[config.mk]
export PLATFORM = asap7
export DESIGN_NAME = clk_time_ctrl
export DESIGN_NICKNAME = d
export VERILOG_FILES = /design/src/rtl/clk_time_ctrl.sv
export SDC_FILE = /design/constraint.sdc
export NUM_CORES = 1
export LEC_CHECK = 0
export BUFFER_PORTS_ARGS = -buffer_cell BUFx2_ASAP7_75t_R
export CAP_MARGIN = 40
export CELL_PAD_IN_SITES_DETAIL_PLACEMENT = 1
export CELL_PAD_IN_SITES_GLOBAL_PLACEMENT = 1
export CORE_MARGIN = 0.75
export CORE_UTILIZATION = 30
export CORNER = BC
export CTS_BUF_LIST = BUFx4_ASAP7_75t_R BUFx8_ASAP7_75t_R BUFx16f_ASAP7_75t_R
export DETAILED_ROUTE_END_ITERATION = 7
export PLACE_DENSITY = 0.63
export SLEW_MARGIN = 20
export SYNTH_ARGS = -nofsm -noshare
export SYNTH_HDL_FRONTEND = slang
export SYNTH_SLANG_ARGS = --single-unit
[constraint.sdc]
# times in ps, capacitances in fF
create_clock -name clk -period 210 [get_ports clk]
set_clock_uncertainty 5 [all_clocks]
set_input_delay 42 -clock clk [delete_from_list [all_inputs] [get_ports clk]]
set_output_delay 42 -clock clk [all_outputs]
set_load 0.5 [all_outputs]
[src/rtl/clk_time_ctrl.sv]
// Time-of-day controller: debounced MODE/UP keys, HH:MM:SS counter and a set-mode FSM.
// Define CLK_ALARM_EN to add the SET_ALARM state and the al_hour/al_min/alarm_out outputs.
module clk_time_ctrl #(
  parameter int HOUR_MAX = 23,
  parameter int MIN_MAX  = 59,
  parameter int SEC_MAX  = 59
`ifdef CLK_ALARM_EN
  ,
  parameter int ALARM_TICKS = 30
`endif
) (
  input  logic       clk,
  input  logic       rst,
  input  logic       en_sec,
  input  logic       deb_clk,
  input  logic       key_mode,
  input  logic       key_up,
  output logic [4:0] hour,
  output logic [5:0] min,
  output logic [5:0] sec,
  output logic [1:0] mode,
  output logic       blink
`ifdef CLK_ALARM_EN
  ,
  output logic [4:0] al_hour,
  output logic [5:0] al_min,
  output logic       alarm_out
`endif
);

  typedef enum logic [1:0] {
    S_RUN   = 2'd0,
    S_HOUR  = 2'd1,
    S_MIN   = 2'd2,
    S_ALARM = 2'd3
  } state_t;

  localparam logic [4:0] H_LAST = 5'(HOUR_MAX);
  localparam logic [5:0] M_LAST = 6'(MIN_MAX);
  localparam logic [5:0] S_LAST = 6'(SEC_MAX);

  logic deb_q_reg;
  logic deb_tick;

  always_ff @(posedge clk) begin
    if (rst) deb_q_reg <= 1'b0;
    else     deb_q_reg <= deb_clk;
  end

  assign deb_tick = deb_clk & ~deb_q_reg;

  logic [1:0] keys;
  logic [1:0] press;
  logic       mode_press;
  logic       up_press;

  assign keys = {key_up, key_mode};

  // Per key: 2-FF sync, sample on deb_tick, accept a level after two agreeing samples.
  genvar gi;
  generate
    for (gi = 0; gi < 2; gi++) begin : g_key
      logic sync1_reg, sync2_reg, samp_reg, stable_reg, press_reg;

      always_ff @(posedge clk) begin
        if (rst) begin
          sync1_reg  <= 1'b0;
          sync2_reg  <= 1'b0;
          samp_reg   <= 1'b0;
          stable_reg <= 1'b0;
          press_reg  <= 1'b0;
        end else begin
          sync1_reg <= keys[gi];
          sync2_reg <= sync1_reg;
          press_reg <= 1'b0;
          if (deb_tick) begin
            samp_reg <= sync2_reg;
            if (sync2_reg == samp_reg) begin
              stable_reg <= sync2_reg;
              press_reg  <= sync2_reg & ~stable_reg;
            end
          end
        end
      end

      assign press[gi] = press_reg;
    end
  endgenerate

  assign mode_press = press[0];
  assign up_press   = press[1];

  state_t     state_reg;
  logic [4:0] hour_reg;
  logic [5:0] min_reg;
  logic [5:0] sec_reg;
  logic       blink_reg;

  logic       sec_last, min_last, hour_last;
  logic [4:0] hour_inc;
  logic [5:0] min_inc, sec_inc;
  logic [4:0] run_hour_next;
  logic [5:0] run_min_next, run_sec_next;

  always_comb begin
    sec_last      = (sec_reg == S_LAST);
    min_last      = (min_reg == M_LAST);
    hour_last     = (hour_reg == H_LAST);
    hour_inc      = hour_last ? 5'd0 : hour_reg + 5'd1;
    min_inc       = min_last ? 6'd0 : min_reg + 6'd1;
    sec_inc       = sec_last ? 6'd0 : sec_reg + 6'd1;
    run_sec_next  = sec_inc;
    run_min_next  = sec_last ? min_inc : min_reg;
    run_hour_next = (sec_last && min_last) ? hour_inc : hour_reg;
  end

`ifdef CLK_ALARM_EN
  localparam int ACW = (ALARM_TICKS > 2) ? $clog2(ALARM_TICKS) : 1;

  logic [4:0]     al_hour_reg;
  logic [5:0]     al_min_reg;
  logic           alarm_reg;
  logic [ACW-1:0] al_cnt_reg;
  logic           al_match;

  assign al_match = (run_hour_next == al_hour_reg) && (run_min_next == al_min_reg) &&
                    (run_sec_next == 6'd0);
`endif

  // Mode key always wins over UP and over the seconds tick in the same cycle.
  always_ff @(posedge clk) begin
    if (rst) begin
      state_reg <= S_RUN;
      hour_reg  <= '0;
      min_reg   <= '0;
      sec_reg   <= '0;
      blink_reg <= 1'b0;
`ifdef CLK_ALARM_EN
      al_hour_reg <= '0;
      al_min_reg  <= '0;
`endif
    end else begin
      case (state_reg)
        S_RUN: begin
          blink_reg <= 1'b0;
          if (mode_press) begin
            state_reg <= S_HOUR;
            blink_reg <= 1'b1;
          end else if (en_sec) begin
            sec_reg  <= run_sec_next;
            min_reg  <= run_min_next;
            hour_reg <= run_hour_next;
          end
        end
        S_HOUR: begin
          if (mode_press) begin
            state_reg <= S_MIN;
            blink_reg <= 1'b1;
          end else begin
            if (up_press) hour_reg <= hour_inc;
            if (deb_tick) blink_reg <= ~blink_reg;
          end
        end
        S_MIN: begin
          if (mode_press) begin
            sec_reg <= '0;
`ifdef CLK_ALARM_EN
            state_reg <= S_ALARM;
            blink_reg <= 1'b1;
`else
            state_reg <= S_RUN;
            blink_reg <= 1'b0;
`endif
          end else begin
            if (up_press) min_reg <= min_inc;
            if (deb_tick) blink_reg <= ~blink_reg;
          end
        end
`ifdef CLK_ALARM_EN
        S_ALARM: begin
          if (mode_press) begin
            state_reg <= S_RUN;
            blink_reg <= 1'b0;
          end else begin
            if (up_press) begin
              al_min_reg <= (al_min_reg == M_LAST) ? 6'd0 : al_min_reg + 6'd1;
              if (al_min_reg == M_LAST)
                al_hour_reg <= (al_hour_reg == H_LAST) ? 5'd0 : al_hour_reg + 5'd1;
            end
            if (deb_tick) blink_reg <= ~blink_reg;
          end
        end
`endif
        default: begin
          state_reg <= S_RUN;
          blink_reg <= 1'b0;
        end
      endcase
    end
  end

`ifdef CLK_ALARM_EN
  always_ff @(posedge clk) begin
    if (rst) begin
      alarm_reg  <= 1'b0;
      al_cnt_reg <= '0;
    end else if (state_reg != S_RUN || mode_press || up_press) begin
      alarm_reg  <= 1'b0;
      al_cnt_reg <= '0;
    end else if (en_sec) begin
      if (al_match) begin
        alarm_reg  <= 1'b1;
        al_cnt_reg <= '0;
      end else if (alarm_reg) begin
        if (al_cnt_reg == ACW'(ALARM_TICKS - 1)) alarm_reg <= 1'b0;
        else                                     al_cnt_reg <= al_cnt_reg + 1'b1;
      end
    end
  end

  assign al_hour   = al_hour_reg;
  assign al_min    = al_min_reg;
  assign alarm_out = alarm_reg;
`endif

  assign hour  = hour_reg;
  assign min   = min_reg;
  assign sec   = sec_reg;
  assign mode  = state_reg;
  assign blink = blink_reg;

endmodule
---- Word level (Yosys, flattened, before mapping) ----
Index checks and enable logic that the tools add are counted.
operators by class
  add/sub/neg operators ................... 3
  equality and inequality tests ........... 18
  multiplexer cells ....................... 28
  bitwise operators ....................... 10
  reductions and logical operators ........ 12
operators by type and width
  operator               count
  $mux W6                10
  $mux W5                6
  $pmux W6 S2            2
  $ne A2 B2 Y1 const B   11
  $add A6 B1 Y6 const B  2
  $eq A6 B6 Y1 const B   2
  $reduce_and A6 Y1      2
  $pmux W5 S2            1
  $not A1 Y1             7
  $mux W2                3
  $pmux W2 S3            1
  $reduce_or A3 Y1       2
  $add A5 B1 Y5 const B  1
  $eq A5 B5 Y1 const B   1
  $mux W1                4
  $reduce_and A2 Y1      2
  $reduce_and A4 Y1      1
  $reduce_bool A2 Y1     2
  $and A1 B1 Y1          3
  $pmux W1 S3            1
  $reduce_and A3 Y1      1
  $eq A1 B1 Y1           2
  $eq A2 B1 Y1 const B   1
  $eq A2 B2 Y1 const B   1
  2 further kinds        2
storage, ports and cells
  register bits ........................... 31
  bits of input ports ..................... 6
  output and inout port bits .............. 20

---- Logic depth before layout (Yosys ltp) ----
Gate-level depths: netlist of run 1.
  word-level depth ........................ 6
  depth in mapped cells ................... 7
  gate-level depth less buffers ........... 5

---- Worst setup path before layout of run 1 ----
No wires, ideal clock.
  kind .................................... register to register
  start ................................... register sec_reg[1], in the netlist sec[1]
  end ..................................... register min_reg[4], in the netlist min[4]
  arrival time ............................ 177.6 ps
  path slack .............................. 13.4 ps
  cell stages (with the launch flop) ...... 7
  path buffers ............................ 1
  cell sequence ........................... DFFHQNx1 OR2x2 OR5x1 AO32x1 BUFx6f OR3x1 AOI21x1
on the way
  longest elaborated chain between the ends .. 3
ends and longest elaborated chain
  what                         line  source
  start, declared              96    logic [5:0] sec_reg;
  start signal, assigned       150   sec_reg <= run_sec_next;
  $eq A6 B6 Y1                 106   sec_last = (sec_reg == S_LAST);
  $ne A2 B2 Y1 (no line)       n/a
  $reduce_and A6 Y1 (no line)  n/a
  end signal, assigned         151   min_reg <= run_min_next;
  end signal, assigned         175   if (up_press) min_reg <= min_inc;
  end, declared                95    logic [5:0] min_reg;
No other way between the ends.
A chain may end at the register's enable or synchronous reset.

---- Worst setup path in the final report of run 1 ----
  start ................................... register state_reg[1], in the netlist mode[1]
  end ..................................... register min_reg[4], in the netlist min[4]
on the way
  longest elaborated chain between the ends .. 3
  elaborated cells between the ends (all ways) .. 10
ends and longest elaborated chain
  what                                                                 line  source
  start, declared                                                      93    state_t state_reg;
  start signal, assigned                                               133   state_reg <= S_RUN;
  start signal, assigned                                               147   state_reg <= S_HOUR;
  start signal, assigned                                               157   state_reg <= S_MIN;
  $eq A2 B2 Y1 / $logic_not A2 Y1 (equally long branches)              143   case (state_reg)
  $ne A2 B2 Y1 (no line) / $reduce_bool A2 Y1 (equally long branches)  n/a
  $reduce_and A6 Y1 (no line)                                          n/a
Parallel ways exist; a longest one is shown, timed or not.

==> flow_metrics.tcl, run 1 <==
set metrics [dict create \
    start_util_pct 30.8 \
    comb_power_share_pct 7.5 \
    crit_path_start_kind "register" \
    yosys.cell_types.count 31 \
    chipHeight_um 10.1 \
    first_iter_violations 10 \
    drcViolationCount 0 \
    route.final.wire_length_um 399 \
    outcome "complete, no violations" \
    worst-path-max-fanout 9 \
    setup-tns-final_ps 0 \
    mappedNetlistNets 175 \
    wire_length_of_the_first_global_routing_pass_um 694 \
    holdPathEnd "g_key[0].sync1_reg" \
    ff2ff_path_depth 6 \
    pin_count 26 \
    ys_warn_count 1 \
    period_utilisation_layout_pct 93.4 \
    tritoncts "built" \
    first_global_vias 1589 \
    detailedPlace.worstSlack_ps 13.6 \
    rsz0062_at_grt "false" \
    whs_path_depth 2 \
    post_cts_clock_slew_at_the_launch_and_capture_registers_of_the_worst_setup_and_hold_paths_ps 17 \
    max_freq_mhz 5100 \
    wl_m2_um 186 \
    drt_pass1_iterations 2 \
    synth.area.top_cells "DFFHQNx1, AND3x1, INVx1, OA21x2, NAND2x1" \
    fill_cells 458 \
    yosysTopAreaCell "DFFHQNx1" \
    final_hold_viol_count 0 \
    required_ps 237 \
    ys_ff_latch 31 \
    placement_rows 31 \
    worst-setup-path-type "reg2reg" \
    placed_cells_incl_taps 265 \
    power.net_switching_mw 0.110 \
    max_cap_violations 0 \
    antennaDiodeCount 0 \
    area_growth_syn_to_layout_pct 23.2 \
    layout.cells.most_common "DFFHQNx1" \
    post_drt_via_cell_ratio 5.75 \
    syn_inst 169 \
    setup_viol_count_final 0 \
    m4_length_um 23 \
    crit_path_max_incr_delay_ps 43 \
    total_power_mw 0.416 \
    crit_arrival_ps 223 \
    yosysSeqAreaShare_pct 41.1 \
    stdcell_count 273 \
    internal-power_mw 0.306 \
    worst-path-buf-inv 1 \
    summed_instance_area_of_the_synthesized_netlist_um2 22.0 \
    setup_fix_buffers_added_after_clock_tree_synthesis 0 \
    critical_path.reg2reg.startpoint "mode[1]" \
    clkPwrFrac_pct 37.3 \
    avgSynthCellArea_um2 0.130 \
    cts.sinks 31 \
    finalNetCount 216 \
    p_leak_nw 17.4 \
    min_path_type "in2reg" \
    routedWlPerCell_um 1.46 \
    critPathCaptureType "register" \
    reg2reg_capture_point "min[4]" \
    worst-slew-pin-transition_ps 86.3 \
    power_density_mw_per_mm2 15300 \
    post-route-min-period_ps 196 \
    switching_share_pct 26.4 \
    ctsRootBufferMaster "BUFx4" \
    layout_setup_ws_ps 13.9 \
    share_of_cells_above_drive_strength_1_pct 37.4 \
    grtUsageTotal_pct 5.34 \
    placement.io_buffers 25 \
    ctsHtreeMaxLevel 2 \
    post-synth-top-area-fraction_pct 41.1 \
    timing.reg2reg.setup_slack_ps 14 \
    crit_start "mode[1]" \
    slew_headroom_pct 73.0 \
    numCtsBuffers 5 \
    placeableCoreArea_um2 71.4 \
    final_antenna_net_count 0 \
    grt_max_degree 15 \
    holdBufCountCts 0 \
    peakVddDrop_mv 3.48 \
    gr_ovfl_total 0 \
    ctsLongestPathBuffers 2 \
    slew_viol_final 0 \
    most-common-layout-cells "DFFHQNx1, BUFx2, INVx1" \
    cp_slowest_cell "DFFHQNx1" \
    routed-wl-m3_um 178 \
    clk-insertion-delay-late_ps 41 \
    crit_path_cell_trace "BUFx6f, NAND2x2, OR5x1, AO32x1, OR3x1, AOI21x1" \
    post_cts_resized 0 \
    die_area_um2 101 \
    register_share_of_total_power_pct 55.3 \
    via_count 1569 \
    dp.final_hpwl_um 302 \
    cp_top_family "simple AND/OR/NAND/NOR gates" \
    worst_hold_startpoint "key_mode" \
    gp_congestion 0.512 \
    die_width_um 10.1 \
]
how the worst max path moves through the flow:
stage / end / slack, ps / cells past startpoint
6_report: min[4] / 14 / 6
5_1_grt: min[4] / 4 / 6
4_1_cts: min[4] / 13 / 6
3_5_place_dp: min[4] / 14 / 6
3_3_place_gp: min[4] / 15 / 6
2_1_floorplan: min[4] / 13 / 6
routing by layer:
metal | global-route usage, % | share of wire [%] | vias to the layer above
M7 | 0 | 0 | -
M6 | 0 | 0 | 0
M5 | 1.52 | 3.0 | 0
M4 | 1.83 | 5.8 | 15
M3 | 10.2 | 45 | 59
M2 | 12.5 | 47 | 839
M1 | - | - | 656
kinds of logic (layout without fill, tap and decap cells):
group | after synthesis | count (layout) | synth area share, %
DFF | 31 | 31 | 41.1
buffers and inverters | 32 | 74 | 8.28
AOI/OAI and AO/OA | 39 | 39 | 20.5
and+or+nand+nor | 63 | 63 | 27.2
xor gates and xnor gates | 4 | 4 | 2.92
power groups by stage:
| stage | clock, mW | combinational (mW) | sequential (mW) |
|---|---|---|---|
| 2_1_floorplan | 0 | 0.0210 | 0.239 |
| 3_3_place_gp | 0 | 0.0315 | 0.238 |
| 3_5_place_dp | 0 | 0.0314 | 0.238 |
| 4_1_cts | 0.159 | 0.0314 | 0.230 |
| 5_1_grt | 0.165 | 0.0331 | 0.230 |
| 6_report | 0.155 | 0.0311 | 0.230 |
final cells by class:
| cell class | count | area, um2 | share of cell area [%] |
|---|---|---|---|
| timing repair buffer | 40 | 3.19 | 11.8 |
| sequential | 31 | 9.04 | 33.4 |
| tap | 62 | 1.81 | 6.67 |
| clock buffer | 5 | 0.510 | 1.88 |
| clock inverter | 3 | 0.233 | 0.861 |
| inverter | 26 | 1.18 | 4.36 |
| multi-input combinational | 106 | 11.1 | 41.1 |
through the flow:
step           cell area (um2)  utilization [%]  hold WS [ps]
2_1_floorplan             22.0                -          27.8
3_3_place_gp              26.4             36.9          27.9
3_5_place_dp              26.4             36.9          28.4
4_1_cts                   27.1             38.0          5.08
5_1_grt                   27.1             38.0          3.89
6_report                  27.1             38.0          5.54
synth_stat cells:
library cell / count
NAND2x1: 10
NOR3x1: 1
NAND3x1: 1
NOR2x1: 4
OA21x2: 10
INVx3: 1
AOI21x1: 7
AND4x1: 1
OR2x2: 5
AO211x2: 1
XOR2x2: 1
NAND2x2: 1
OR4x1: 5
DFFHQNx1: 31
INVx2: 1
BUFx2: 2
OAI22x1: 2
AO21x1: 8
INVx1: 24
AND5x1: 2
OR5x1: 4
BUFx4f: 1
AO32x1: 1
BUFx6f: 2
OAI21x1: 7
AND2x2: 8
AOI211x1: 3
BUFx3: 1
OR3x1: 9
XNOR2x2: 3
AND3x1: 12
Power figures use the tool's default switching activity.
==> inputs of run 2 (changes only) <==
Settings changed: SLEW_MARGIN 20 to 10.
Clock period 210 ps to 230 ps, I/O delays scaled along.
==> flow_metrics.tcl, run 2 (synthesized netlist as in run 1, its figures left out) <==
set metrics [dict create \
    area_growth_syn_to_layout_pct 20.7 \
    dp.final_hpwl_um 291 \
    worst-path-max-fanout 10 \
    critPathCaptureType "register" \
    post-route-min-period_ps 208 \
    start_util_pct 30.8 \
    route.final.wire_length_um 374 \
    clk-insertion-delay-late_ps 42 \
    cp_slowest_cell "DFFHQNx1" \
    p_leak_nw 16.2 \
    crit_path_end "min[4]" \
    max_cap_violations 0 \
    antennaDiodeCount 0 \
    drt_pass1_iterations 3 \
    grtUsagem2_pct 12.2 \
    holdWs_ps 8.39 \
    die_width_um 10.1 \
    crit_start "mode[1]" \
    critical_path.reg2reg.startpoint "mode[1]" \
    layout_setup_ws_ps 21.8 \
    first_global_vias 1514 \
    grtUsagem4_pct 2.19 \
    ctsLongestPathBuffers 2 \
    most-common-layout-cells "DFFHQNx1, BUFx2, INVx1" \
    setup-tns-final_ps 0 \
    max_freq_mhz 4800 \
    ctsHtreeMaxLevel 2 \
    cp_top_family "simple AND/OR/NAND/NOR gates" \
    crit_path_max_incr_delay_ps 66 \
    placement.io_buffers 25 \
    gp_congestion 0.514 \
    first_iter_violations 6 \
    timing.reg2reg.setup_slack_ps 22 \
    numCtsBuffers 5 \
    power_density_mw_per_mm2 15900 \
    final_antenna_net_count 0 \
    share_of_cells_above_drive_strength_1_pct 34.7 \
    pin_count 26 \
    die_area_um2 101 \
    crit_arrival_ps 235 \
    chipHeight_um 10.1 \
    via_count 1509 \
    finalNetCount 207 \
    drcViolationCount 0 \
    post_cts_resized 0 \
    setup_fix_buffers_added_after_clock_tree_synthesis 0 \
    grt.busiest_layer "M2" \
    finalCoreUtilization_pct 37.2 \
    gr_ovfl_total 0 \
    ctsRootBufferMaster "BUFx4" \
    final_hold_viol_count 0 \
    reg2reg_capture_point "min[4]" \
    placeableCoreArea_um2 71.4 \
    placement_rows 31 \
    slew_headroom_pct 78.8 \
    worst-path-buf-inv 0 \
    grt_max_degree 13 \
    worst-slew-pin-transition_ps 67.9 \
    crit_path_start_kind "register" \
    outcome "complete, no violations" \
    routedWlPerCell_um 1.42 \
    cts.sinks 31 \
    ff2ff_path_depth 5 \
    wire_length_of_the_first_global_routing_pass_um 646 \
    layout.cells.most_common "DFFHQNx1" \
    post_drt_via_cell_ratio 5.72 \
    worst-setup-path-type "reg2reg" \
    groute.layer.m3.usage_pct 8.61 \
    min_path_type "in2reg" \
    slew_viol_final 0 \
    detailedPlace.worstSlack_ps 23.3 \
    setup_viol_count_final 0 \
    crit_path_cell_trace "NAND2x2, OR5x1, AO32x1, OR3x1, AOI21x1" \
    post_cts_clock_slew_at_the_launch_and_capture_registers_of_the_worst_setup_and_hold_paths_ps 18 \
    tritoncts "built" \
    path_depth 5 \
    required_ps 257 \
    period_utilisation_layout_pct 90.5 \
    grtUsageTotal_pct 5.05 \
    rsz0062_at_grt "false" \
    peakVddDrop_mv 4.02 \
    holdBufCountCts 0 \
]
[run 2: cell types whose count changed in the layout (fill, tap and decap cells not counted)]
| cell | before | now |
|---|---|---|
| BUFx16f | 0 | 1 |
| INVx5 | 1 | 2 |
| INVx2 | 2 | 1 |
| BUFx6f | 1 | 0 |
| BUFx3 | 14 | 6 |
| INVx3 | 2 | 1 |
[run 2: layout make-up]
class                   instances  area [um2]
multi-input cells             106        11.1
flip-flops and latches         31        9.04
well taps                      62        1.81
inverters                      26        1.18
clock buffers                   6       0.831
clock inverters                 2       0.204
fillers                       424        44.9
repair buffers                 31        2.35
[run 2: worst min-delay path by stage]
stage	cells after the start	end	slack, ps	start
global route	2	g_key[0].sync1_reg	7	key_mode
global placement	1	g_key[0].sync2_reg	28	g_key[0].sync1_reg
detailed placement	1	g_key[0].sync2_reg	28	g_key[0].sync1_reg
floorplan	1	g_key[0].sync2_reg	28	g_key[0].sync1_reg
CTS	2	g_key[0].sync1_reg	8	key_mode
finish	2	g_key[0].sync1_reg	8	key_mode
[run 2: report_power, final]
group          leakage, nW  switching [mW]  internal (mW)
sequential            5.08         0.00314          0.207
combinational         10.3          0.0149         0.0132
clock                0.870          0.0861         0.0980
total                 16.2           0.104          0.318
[run 2: metal layers]
layer	routed length [um]	vias up	share of wire, %
M7	0	-	0
M6	0	0	0
M5	11	0	2.9
M4	26	16	7.0
M3	157	70	42
M2	178	785	48
M1	-	638	-
[run 2: per-stage QoR]
step | instances | area (um2) | total power, mW
after floorplan | 169 | 22.0 | 0.237
after global placement | 256 | 25.5 | 0.246
after detailed placement | 256 | 25.5 | 0.246
after CTS | 264 | 26.6 | 0.425
after global routing | 264 | 26.6 | 0.432
final | 264 | 26.6 | 0.422
==> inputs of run 3 (changes only) <==
Settings changed: PLACE_DENSITY 0.63 to 0.55.
Clock period 230 ps to 210 ps, I/O delays scaled along.
==> flow_metrics.tcl, run 3 (synthesized netlist as in run 1, its figures left out) <==
set metrics [dict create \
    first_global_vias 1621 \
    placeableCoreArea_um2 71.4 \
    tritoncts "built" \
    ctsLongestPathBuffers 2 \
    setup_fix_buffers_added_after_clock_tree_synthesis 0 \
    pin_count 26 \
    dp.final_hpwl_um 333 \
    gp_congestion 0.501 \
    final_antenna_net_count 0 \
    power_density_mw_per_mm2 15600 \
    gr_ovfl_total 0 \
    outcome "complete, no violations" \
    period_utilisation_layout_pct 95.2 \
    via_count 1562 \
    clk-insertion-delay-late_ps 41 \
    antennaDiodeCount 0 \
    post-route-min-period_ps 200 \
    post_cts_clock_slew_at_the_launch_and_capture_registers_of_the_worst_setup_and_hold_paths_ps 16 \
    worst-path-max-fanout 5 \
    crit_path_max_incr_delay_ps 54 \
    die_width_um 10.1 \
    peakVddDrop_mv 3.45 \
    worst-slew-pin-transition_ps 51.0 \
    holdBufCountCts 0 \
    grtUsageTotal_pct 5.44 \
    slew_headroom_pct 84.1 \
    grt_max_degree 13 \
    wl_m2_um 172 \
    setup_viol_count_final 0 \
    grtUsagem4_pct 2.07 \
    routedWlPerCell_um 1.53 \
    post_drt_via_cell_ratio 5.70 \
    p_leak_nw 17.4 \
    cts.sinks 31 \
    m4_length_um 24 \
    placement_rows 31 \
    grt.busiest_layer "M2" \
    area_growth_syn_to_layout_pct 23.7 \
    max_cap_violations 0 \
    ctsHtreeMaxLevel 2 \
    worst-setup-path-type "reg2reg" \
    ctsRootBufferMaster "BUFx4" \
    die_area_um2 101 \
    crit_arrival_ps 225 \
    required_ps 235 \
    crit_path_cell_trace "BUFx3, OR4x1, AO32x1, OR3x1, AOI21x1" \
    routed-wl-m3_um 209 \
    first_iter_violations 55 \
    holdWs_ps 6.43 \
    finalNetCount 217 \
    fill_cells 455 \
    max_freq_mhz 5000 \
    share_of_cells_above_drive_strength_1_pct 37.7 \
    route.final.wire_length_um 418 \
    chipHeight_um 10.1 \
    crit_path_start_kind "register" \
    grtUsagem2_pct 11.5 \
    numCtsBuffers 5 \
    most-common-layout-cells "DFFHQNx1, BUFx2, INVx1" \
    wire_length_of_the_first_global_routing_pass_um 701 \
    setup-tns-final_ps 0 \
    placement.io_buffers 25 \
    post_cts_resized 0 \
    rsz0062_at_grt "false" \
    final_hold_viol_count 0 \
    slew_viol_final 0 \
    layout.cells.most_common "DFFHQNx1" \
    critPathCaptureType "register" \
    min_path_type "in2reg" \
    drt_pass1_iterations 2 \
    drcViolationCount 0 \
    cp_slowest_cell "DFFHQNx1" \
    start_util_pct 30.8 \
    groute.layer.m3.usage_pct 10.9 \
]
-- run 3: cell count changes in the layout (fill, tap and decap cells not counted), sizes merged --
cell,delta
BUF,+10
-- run 3: cell type report --
class / instances / area (um2) / area share, %
clock buffers: 6 / 0.685 / 2.52
clock inverters: 2 / 0.131 / 0.482
inverters: 26 / 1.18 / 4.34
multi-input cells: 106 / 11.1 / 40.9
flip-flops and latches: 31 / 9.04 / 33.2
well taps: 62 / 1.81 / 6.65
repair buffers: 41 / 3.22 / 11.8
-- run 3: path summary, 6_finish.rpt --
path,from,to,slack (ps),cells past startpoint
worst max-delay path,mode[1],min[4],10,5
worst max register to register,mode[1],min[4],10,5
worst min-delay path,key_mode,g_key[0].sync1_reg,6,2
worst min register to register,g_key[0].sync1_reg,g_key[0].sync2_reg,28,1
-- run 3: per-layer routing --
layer	share of wire, %	vias to the layer above
M4	5.7	18
M6	0	0
M2	41	838
M3	50	48
M5	3.1	0
M7	0	-
M1	-	658
-- run 3: metrics by stage --
| step | area, um2 | power, mW | util, % | instances | setup WS [ps] |
|---|---|---|---|---|---|
| after CTS | 27.2 | 0.428 | 38.1 | 274 | 9.72 |
| after floorplan | 22.0 | 0.260 | - | 169 | 13.4 |
| after detailed placement | 26.4 | 0.270 | 37.0 | 266 | 9.82 |
| after global routing | 27.2 | 0.436 | 38.1 | 274 | 2.46 |
| final | 27.2 | 0.424 | 38.1 | 274 | 10.0 |
| after global placement | 26.4 | 0.270 | 37.0 | 266 | 11.6 |
-- run 3: worst max-delay path, delay by kind of cell, from the launching register on --
kind | cells | cell delay (ps)
AO/OA/AOI/OAI | 2 | 47
flip-flops | 1 | 54
AND/OR/NAND/NOR | 2 | 58
buffers and inverters | 1 | 24
-- run 3: report_power, final --
part           internal, mW  switching, mW  total (mW)
logic                0.0151         0.0169      0.0320
clock network        0.0822         0.0798       0.162
registers             0.227        0.00334       0.230
total                 0.324          0.100       0.424
